$ cat config.mk
export PLATFORM = ihp-sg13g2
export DESIGN_NAME = umi_packet_merge_multi
export DESIGN_NICKNAME = d
export VERILOG_FILES = /design/src/rtl/umi_packet_merge_multi.sv
export SDC_FILE = /design/constraint.sdc
export NUM_CORES = 2
export LEC_CHECK = 0
export BUFFER_PORTS_ARGS = -buffer_cell sg13g2_buf_2
export CORE_ASPECT_RATIO = 1.4
export CORE_MARGIN = 20
export CORE_UTILIZATION = 35
export DETAILED_ROUTE_END_ITERATION = 16
export PLACE_DENSITY = 0.58
export SYNTH_ARGS = -nofsm -noshare
export SYNTH_HDL_FRONTEND = slang
export SYNTH_SLANG_ARGS = --single-unit
$ cat constraint.sdc
create_clock -name clk -period 10.2 [get_ports clk]
set_input_delay 1.02 -clock clk [delete_from_list [all_inputs] [get_ports clk]]
set_output_delay 1.02 -clock clk [all_outputs]
set_load 0.02 [all_outputs]
$ cat src/rtl/umi_packet_merge_multi.sv
// umi_packet_merge_multi
//   Coalesces back-to-back contiguous narrow UMI packets (<= IDW bits) into a
//   single wide packet of up to ODW bits (ODW = K*IDW, K >= 2).
//
//   State machine:
//     EMPTY - nothing held. Any valid input is loaded.
//     ACCUM - partial packet held. Matching inputs are absorbed.
//     FULL  - merged packet is presented on the output. An input can be
//             loaded in the same cycle the output drains.
//
//   Optional feature (macro UMI_MERGE_TIMEOUT_EN): an idle counter pushes
//   ACCUM to FULL after TIMEOUT consecutive cycles without an absorb.
//
//   Command layout used for matching:
//     [4:0] opcode  [7:5] size  [15:8] len  [19:16] qos  [21:20] prot
//     [22] eom      [23] eof    [24] ex     [26:25] user/err  [31:27] hostid
//   Any bits above 31 (CW > 32) are treated like hostid and must also match.
//
//   Ports:
//     clk, reset (async, active-high), flush (level; forces ACCUM -> FULL)
//     umi_in_*   narrow input channel  (valid/ready, cmd, dstaddr, srcaddr, data)
//     umi_out_*  wide output channel   (valid/ready, cmd, dstaddr, srcaddr, data)
//     busy       accumulator non-empty (state != EMPTY)
module umi_packet_merge_multi #(
  parameter int CW      = 32,
  parameter int AW      = 64,
  parameter int IDW     = 64,
  parameter int ODW     = 256,
  parameter int TIMEOUT = 16
) (
  input  logic           clk,
  input  logic           reset,
  input  logic           flush,
  input  logic           umi_in_valid,
  input  logic [CW-1:0]  umi_in_cmd,
  input  logic [AW-1:0]  umi_in_dstaddr,
  input  logic [AW-1:0]  umi_in_srcaddr,
  input  logic [IDW-1:0] umi_in_data,
  output logic           umi_in_ready,
  output logic           umi_out_valid,
  output logic [CW-1:0]  umi_out_cmd,
  output logic [AW-1:0]  umi_out_dstaddr,
  output logic [AW-1:0]  umi_out_srcaddr,
  output logic [ODW-1:0] umi_out_data,
  input  logic           umi_out_ready,
  output logic           busy
);

  localparam int OB   = ODW / 8;
  localparam int IB   = IDW / 8;
  localparam int CNTW = $clog2(OB) + 1;
  // Wide enough for the largest encodable packet: (1<<7)*256 bytes.
  localparam int BW   = 17;

  localparam logic [1:0] ST_EMPTY = 2'd0;
  localparam logic [1:0] ST_ACCUM = 2'd1;
  localparam logic [1:0] ST_FULL  = 2'd2;

  if ((ODW % IDW) != 0 || (ODW / IDW) < 2 || IDW < 8 || TIMEOUT < 1 || CW < 32)
  begin : g_bad_cfg
    $error("umi_packet_merge_multi: illegal parameter combination");
  end

  logic [1:0]      state_q, state_d;
  logic [CW-1:0]   cmd_q, cmd_d;
  logic [AW-1:0]   dst_q, dst_d;
  logic [AW-1:0]   src_q, src_d;
  logic [ODW-1:0]  data_q, data_d;
  logic [CNTW-1:0] cnt_q, cnt_d;

  // ---------------------------------------------------------------------------
  // Input decode
  // ---------------------------------------------------------------------------
  logic [4:0]    in_op;
  logic [2:0]    in_size;
  logic [7:0]    in_len;
  logic          in_eom;
  logic          in_ex;
  logic [BW-1:0] in_bytes;
  logic [BW-1:0] sum_bytes;
  logic          in_mergeable;

  assign in_op     = umi_in_cmd[4:0];
  assign in_size   = umi_in_cmd[7:5];
  assign in_len    = umi_in_cmd[15:8];
  assign in_eom    = umi_in_cmd[22];
  assign in_ex     = umi_in_cmd[24];
  assign in_bytes  = ({{(BW-8){1'b0}}, in_len} + BW'(1)) << in_size;
  assign sum_bytes = BW'(cnt_q) + in_bytes;

  // read, write, write_posted, rdma, read_resp, write_resp; no exclusives
  assign in_mergeable = ~in_ex &
                        ((in_op == 5'h01) | (in_op == 5'h03) | (in_op == 5'h05) |
                         (in_op == 5'h07) | (in_op == 5'h02) | (in_op == 5'h04));

  // ---------------------------------------------------------------------------
  // Merge match against the accumulator. Everything but len and eom must be
  // identical; addresses must continue exactly where the accumulator ends.
  // ---------------------------------------------------------------------------
  logic fields_eq, addr_eq, fits, len_ok, match;

  assign fields_eq = (umi_in_cmd[CW-1:23] == cmd_q[CW-1:23]) &
                     (umi_in_cmd[21:16]   == cmd_q[21:16]) &
                     (umi_in_cmd[7:0]     == cmd_q[7:0]);
  assign addr_eq   = (umi_in_dstaddr == dst_q + AW'(cnt_q)) &
                     (umi_in_srcaddr == src_q + AW'(cnt_q));
  assign fits      = sum_bytes <= BW'(OB);
  // merged len field is 8 bits, so at most 256 beats of the common size
  assign len_ok    = (sum_bytes >> in_size) <= BW'(256);
  assign match     = fields_eq & addr_eq & ~cmd_q[22] & fits & len_ok;

  // ---------------------------------------------------------------------------
  // Input data: drop bytes beyond B so unused output bytes stay zero, then
  // widen and shift to the current byte offset.
  // ---------------------------------------------------------------------------
  logic [IDW-1:0] in_data_m;
  logic [ODW-1:0] in_wide, in_shift;

  always_comb begin
    in_data_m = '0;
    for (int i = 0; i < IB; i++) begin
      if (BW'(i) < in_bytes) in_data_m[i*8 +: 8] = umi_in_data[i*8 +: 8];
    end
  end

  assign in_wide  = {{(ODW-IDW){1'b0}}, in_data_m};
  assign in_shift = in_wide << {cnt_q, 3'b000};

  // ---------------------------------------------------------------------------
  // Idle timeout
  // ---------------------------------------------------------------------------
  logic absorb;
  logic timeout_hit;

`ifdef UMI_MERGE_TIMEOUT_EN
  localparam int TW = $clog2(TIMEOUT + 1);
  logic [TW-1:0] idle_q, idle_d;

  assign timeout_hit = (idle_q == TW'(TIMEOUT));

  always_comb begin
    idle_d = '0;
    if (state_q == ST_ACCUM && !absorb)
      idle_d = timeout_hit ? idle_q : idle_q + TW'(1);
  end

  always_ff @(posedge clk or posedge reset) begin
    if (reset) idle_q <= '0;
    else       idle_q <= idle_d;
  end
`else
  assign timeout_hit = 1'b0;
`endif

  // ---------------------------------------------------------------------------
  // Next-state logic
  // ---------------------------------------------------------------------------
  logic in_ready_c;
  logic load;

  always_comb begin
    state_d    = state_q;
    cmd_d      = cmd_q;
    dst_d      = dst_q;
    src_d      = src_q;
    data_d     = data_q;
    cnt_d      = cnt_q;
    in_ready_c = 1'b0;
    load       = 1'b0;
    absorb     = 1'b0;

    case (state_q)
      ST_EMPTY: begin
        in_ready_c = 1'b1;
        load       = umi_in_valid;
      end
      ST_ACCUM: begin
        in_ready_c = umi_in_valid & match & ~flush;
        absorb     = in_ready_c;
        // a non-matching input stalls until the current packet has drained
        if (!absorb && (umi_in_valid || flush || timeout_hit)) state_d = ST_FULL;
      end
      ST_FULL: begin
        in_ready_c = umi_out_ready;
        if (umi_out_ready) begin
          if (umi_in_valid) begin
            load = 1'b1;
          end else begin
            state_d = ST_EMPTY;
            cmd_d   = '0;
            dst_d   = '0;
            src_d   = '0;
            data_d  = '0;
            cnt_d   = '0;
          end
        end
      end
      default: state_d = ST_EMPTY;
    endcase

    if (load) begin
      cmd_d   = umi_in_cmd;
      dst_d   = umi_in_dstaddr;
      src_d   = umi_in_srcaddr;
      data_d  = in_wide;
      cnt_d   = CNTW'(in_bytes);
      state_d = (in_eom || !in_mergeable || in_bytes == BW'(OB)) ? ST_FULL : ST_ACCUM;
    end

    if (absorb) begin
      data_d        = data_q | in_shift;
      cnt_d         = CNTW'(sum_bytes);
      cmd_d[15:8]   = 8'((sum_bytes >> in_size) - BW'(1));
      cmd_d[22]     = in_eom;
      state_d       = (in_eom || sum_bytes == BW'(OB)) ? ST_FULL : ST_ACCUM;
    end
  end

  always_ff @(posedge clk or posedge reset) begin
    if (reset) begin
      state_q <= ST_EMPTY;
      cmd_q   <= '0;
      dst_q   <= '0;
      src_q   <= '0;
      data_q  <= '0;
      cnt_q   <= '0;
    end else begin
      state_q <= state_d;
      cmd_q   <= cmd_d;
      dst_q   <= dst_d;
      src_q   <= src_d;
      data_q  <= data_d;
      cnt_q   <= cnt_d;
    end
  end

  // ---------------------------------------------------------------------------
  // Outputs come straight from state registers.
  // ---------------------------------------------------------------------------
  assign umi_in_ready    = in_ready_c & ~reset;
  assign umi_out_valid   = (state_q == ST_FULL);
  assign umi_out_cmd     = cmd_q;
  assign umi_out_dstaddr = dst_q;
  assign umi_out_srcaddr = src_q;
  assign umi_out_data    = data_q;
  assign busy            = (state_q != ST_EMPTY);

endmodule

# Yosys cells after proc, flatten, opt, wreduce, memory -nomap -nowiden
# Index checks and enable logic that the tools add are counted.
# totals
input_bits,229
wordCells,125
ff_bits,424
output_inout_bits,419
# op_classes
shift,3
muxes,42
bitwise_logic,21
order_cmp,10
add_sub_neg,5
n_eq_ne,21
reduce_logical,16
# ops
cell,n
256-bit 2-to-1 mux,5
64-bit 2-to-1 mux,5
256-bit bitwise OR,1
64-bit by 9-bit << shifter with 256-bit output,1
64-bit by 6-bit adder with 64-bit output,2
64-bit equality test,2
32-bit 2-to-1 mux,4
8-bit 2-to-1 mux,9
"3-bit by 17-bit less-than comparator with 1-bit output, first input constant",4
"17-bit by 6-bit equality test with 1-bit output, second input constant",2
"1-bit by 17-bit less-than comparator with 1-bit output, first input constant",2
"2-bit by 17-bit less-than comparator with 1-bit output, first input constant",2
6-bit 2-to-1 mux,5
6-bit by 17-bit adder with 17-bit output,1
"17-bit by 6-bit <= comparator with 1-bit output, second input constant",1
"17-bit by 9-bit <= comparator with 1-bit output, second input constant",1
9-bit by 3-bit << shifter with 17-bit output,1
17-bit by 3-bit right shift with 17-bit output,1
"5-bit by 3-bit equality test with 1-bit output, second input constant",3
2-bit 2-to-1 mux,7
1-bit AND,11
"5-bit by 2-bit equality test with 1-bit output, second input constant",2
"8-bit by 1-bit adder with 9-bit output, second input constant",1
9-bit equality test,1
26 further kinds,44

# Longest topological paths before layout
# depth
depth_word,15
ltp_mapped,22
mapped_depth_nobuf,13

# Least setup slack after synthesis
# Ideal clock, no wire load.
# synth_path
kind,input -> output
start,input port umi_in_cmd[9]
end,output port umi_in_ready
t_arrival_ns,3.100
path_buffers,8
path_stages,19
t_required_ns,9.180
path_slack_ns,6.080
path_cell_list,buf_4 nand4_1 buf_2 buf_8 mux2_1 and2_1 buf_1 o21ai_1 or4_1 buf_2 nor3_1 o21ai_1 nand2b_1 a221oi_1 nand4_1 buf_4 buf_8 buf_2 a21oi_1
# synth_between
elab_chain_cells,10
elab_cells_between_ends,12
classes_between,2 x add/sub; 2 x order compare; 2 x shift; 1 x mux; 5 x bitwise
# synth_lines
element,line_no,text
start: declaration,35,"input logic [CW-1:0] umi_in_cmd,"
8-bit by 1-bit adder with 9-bit output *,88,"assign in_bytes = ({{(BW-8){1'b0}}, in_len} + BW'(1)) << in_size;"
9-bit by 3-bit << shifter with 17-bit output *,88,
6-bit by 17-bit adder with 17-bit output *,89,assign sum_bytes = BW'(cnt_q) + in_bytes;
17-bit by 3-bit right shift with 17-bit output / 17-bit by 6-bit <= comparator with 1-bit output (equally long branches),-,
17-bit by 9-bit <= comparator with 1-bit output / 1-bit AND (equally long branches),"109, 110",
1-bit AND *,110,assign match = fields_eq & addr_eq & ~cmd_q[22] & fits & len_ok;
1-bit AND * (2 in series),178,in_ready_c = umi_in_valid & match & ~flush;
1-bit case mux with 3 select lines *,172,case (state_q)
1-bit AND *,240,assign umi_in_ready = in_ready_c & ~reset;
end: declaration,39,"output logic umi_in_ready,"
# Mark *: on every way between the ends. The rest lies on a longest branch, timed or not.

# Worst setup path in the final report
# layout_path
start,input port umi_in_cmd[5]
end,output port umi_in_ready
# layout_between
elab_chain_cells,10
elab_cells_between_ends,15
classes_between,1 x add/sub; 2 x order compare; 1 x eq/ne; 2 x shift; 1 x mux; 8 x bitwise
# layout_lines
element,line_no
branches (longest 5 deep; another with 6-bit by 17-bit adder with 17-bit output),-
1-bit AND *,110
1-bit AND * (2 in series),178
1-bit case mux with 3 select lines *,172
1-bit AND *,240
# Every way passes the cells marked *.

==> out/metrics.cfg <==
[die]
initial_utilization=0.355
core_sq_um=149000
die_x_um=368
num_io_pins=648
die_area_sq_um=184000
rows=120
dieHeight_um=499
tap_cells=0

[status]
status=complete, no violations

[place]
gp_congestion=0.721
dp_hpwl_mm=162
io_buffers=647

[clock_network]
clkSlewWorstSetupHoldPaths_ns=0.02
clk_latency_ns=0.31
cts_max_path_buffers=3
cts_tree=done
root_buffer=buf_16
cts_buffers=62
htree_num_levels=3
cts.sinks=424
cts_resized=0
cts_setup_buffers=0
hold_buffers=0

[power]
p_int_w=0.00372
peakVddDrop_v=0.00595
comb_power_share=0.215
swShare=0.270
power.density_nw_per_um2=84.9
pwr-share-seq=0.498
clock_power_share=0.287
switching_power_w=0.00138
leakage_nw=5820

[setup_path]
path_max_fanout=8
critPathBufInv=8
path_cells=buf_2, buf_1, buf_1, buf_1, buf_1, o21ai_1, and3_1, nor3_1, buf_1, nand2b_1, o21ai_1, o21ai_1, nand3_1, a221oi_1, nand4_1, buf_1, a21oi_1, buf_2
crit_top_cell=buf_1
cp_top_family=buffers and inverters
arrival_ns=4.63
cp-end-kind=output pin
crit_slowest_cell=nand4_1
path_class=input pin to output pin
worst-endpoint-required_ns=9.18
cp-start-kind=input pin
slowest_delay_ns=0.50

[sta]
relSlewSlack=0.655
tns_ns=0
fmax_ghz=0.177
drv_fanout=0
final-max-slew-violation-count=0
period_minus_slack_ns=5.65
rsz0062_at_grt=no
fin_crit_sh=0.554
setup_violations=0
tightest_slew_ns=0.866
fin_skew_ns=0.0178
hold_viol=0

[global_routing]
metal2_usage=0.325
use_metal4=0.0326
grt_max_degree=9
track_usage=0.131
grt_pass1_vias=29600
busiest_layer=Metal2
grt_remaining_overflow=0
grt_antenna_before_repair=0
grt_use_metal3=0.185
grt_first_pass_wirelength_mm=265

[cells_and_area]
nets=4578
postLayoutCoreUtil=0.404
drive_gt1_frac=0.170
area_growth_pct=13.9

[min_path]
hold_path.class=flip-flop to flip-flop

[synthesis]
synth-seq-area-share=0.394
netlist_area_sq_um=52700
synth_cells=3749
synth-seq-cells=424
synth_top_area_cell=dfrbpq_1
ys_types=38
synth_area_leaders=dfrbpq_1, a22oi_1, o21ai_1
synth.top_cell.area_share=0.394
yosysWarnings=1
avgSynthCellArea_sq_um=14.1
synth_nets=3978

[route]
drt-total-wl_mm=193
via_per_inst=7.26
drt_first_pass_iters=7
num_vias=31600
wl_per_cell_um=44.3
first_iter_violations=3083
drc=0
drtAntennaViolNets=0

[job]
cap_viol_max_count=0

## flip-flops by register name (all words and copies together), names as in the netlist
register         flops
umi_out_data       256
umi_out_srcaddr     64
umi_out_cmd         32
cnt_q                6
umi_out_dstaddr     64
state_q              2
## worst reg2reg max path, stage by stage, from the launching register on
cell	delay, ns
dfrbpq_1	0.22
buf_1	0.19
xnor2_1	0.16
nor4_2	0.17
o21ai_1	0.18
buf_1	0.17
buf_1	0.19
buf_1	0.17
buf_1	0.18
nor4_1	0.31
o21ai_1	0.14
nor4_1	0.50
nand4_1	0.20
nor4_1	0.19
nand3_1	0.20
nor2_1	0.17
buf_1	0.26
nand2_1	0.28
buf_1	0.20
buf_1	0.17
buf_1	0.19
buf_1	0.18
buf_1	0.14
o21ai_1	0.09
## final cells by class
| type | count | area (sq um) |
|---|---|---|
| Inverter | 241 | 1310 |
| Antenna cell | 1 | 5.44 |
| Multi-Input combinational cell | 2611 | 26500 |
| Timing Repair Buffer | 1009 | 8500 |
| Fill cell | 9513 | 88700 |
| Sequential cell | 424 | 20800 |
| Clock buffer | 65 | 2950 |
## per-layer routing
metal / part of all wire / routed length (um) / vias up
Metal3: 0.40 / 76800 / 1842
Metal2: 0.48 / 92700 / 15100
Metal4: 0.12 / 22900 / 126
Metal5: 0.0033 / 644 / -
Metal1: - / - / 14500
## per-stage QoR
stage	instance area [sq um]	cells	setup slack (ns)	hold WS (ns)	total power [W]
2_1_floorplan	52700	3749	1.84	0.322	0.00324
3_3_place_gp	57100	4285	4.79	0.271	0.00363
3_5_place_dp	57100	4285	4.59	0.275	0.00363
4_1_cts	60000	4350	4.58	0.282	0.00508
5_1_grt	60000	4350	4.20	0.296	0.00526
6_report	60000	4351	4.55	0.280	0.00510
## cell usage in the layout (no fill, tap or decap), drive strengths merged, types with 17 or more instances in the layout
master	Yosys	layout
buf	473	1074
dfrbpq	424	424
nand2	385	385
o21ai	365	365
a22oi	345	345
inv	241	241
a21oi	201	201
nor2	192	192
nand3	143	143
xnor2	137	137
and2	108	108
nor3	88	88
xor2	69	69
nor4	67	67
mux2	66	66
nand4	65	65
a21o	65	65
nand2b	55	55
a221oi	55	55
nor2b	54	54
or2	36	36
and3	36	36
or3	22	22
and4	20	20
nand3b	18	18
or4	17	17
## path summary, 6_finish.rpt
kind,startpoint,end,slack (ns),cells past startpoint
worst min register to register,umi_out_data[250],umi_out_data[250],0.28,2
worst max-delay path,umi_in_cmd[5],umi_in_ready,4.55,18
max in group asynchronous,reset,umi_out_data[101],6.88,11
worst max register to register,cnt_q[2],umi_out_data[234],5.23,23
worst min-delay path,umi_out_data[250],umi_out_data[250],0.28,2
min in group asynchronous,reset,umi_out_cmd[17],1.04,2
## cells in the mapped netlist
| master | instances |
|---|---|
| a21o_1 | 65 |
| a21oi_1 | 199 |
| a21oi_2 | 2 |
| a221oi_1 | 55 |
| a22oi_1 | 345 |
| and2_1 | 108 |
| and3_1 | 35 |
| and3_2 | 1 |
| and4_1 | 20 |
| buf_1 | 332 |
| buf_2 | 81 |
| buf_4 | 46 |
| buf_8 | 14 |
| dfrbpq_1 | 424 |
| inv_1 | 240 |
| inv_2 | 1 |
| mux2_1 | 66 |
| mux4_1 | 2 |
| nand2_1 | 382 |
| nand2_2 | 3 |
| nand2b_1 | 55 |
| nand3_1 | 143 |
| nand3b_1 | 18 |
| nand4_1 | 65 |
| nor2_1 | 187 |
| nor2_2 | 5 |
| nor2b_1 | 53 |
| nor2b_2 | 1 |
| nor3_1 | 86 |
| nor3_2 | 2 |
| nor4_1 | 53 |
| nor4_2 | 14 |
| o21ai_1 | 365 |
| or2_1 | 36 |
| or3_1 | 22 |
| or4_1 | 17 |
| xnor2_1 | 137 |
| xor2_1 | 69 |
## cell families after synthesis
group	count (synthesis)	synth area share
AO/OA/AOI/OAI	1031	0.199
XOR/XNOR	206	0.0567
buffers and inverters	714	0.103
flip-flops	424	0.394
multiplexers	68	0.0242
AND/OR/NAND/NOR	1306	0.222
## power by group through the flow
stage	combinational, W	sequential, W	clock (W)
2_1_floorplan	0.000610	0.00263	0
5_1_grt	0.00118	0.00256	0.00153
4_1_cts	0.00108	0.00254	0.00146
3_3_place_gp	0.00108	0.00256	0
6_report	0.00109	0.00254	0.00146
3_5_place_dp	0.00108	0.00256	0
No activity file was read; power rests on OpenSTA's default activity.
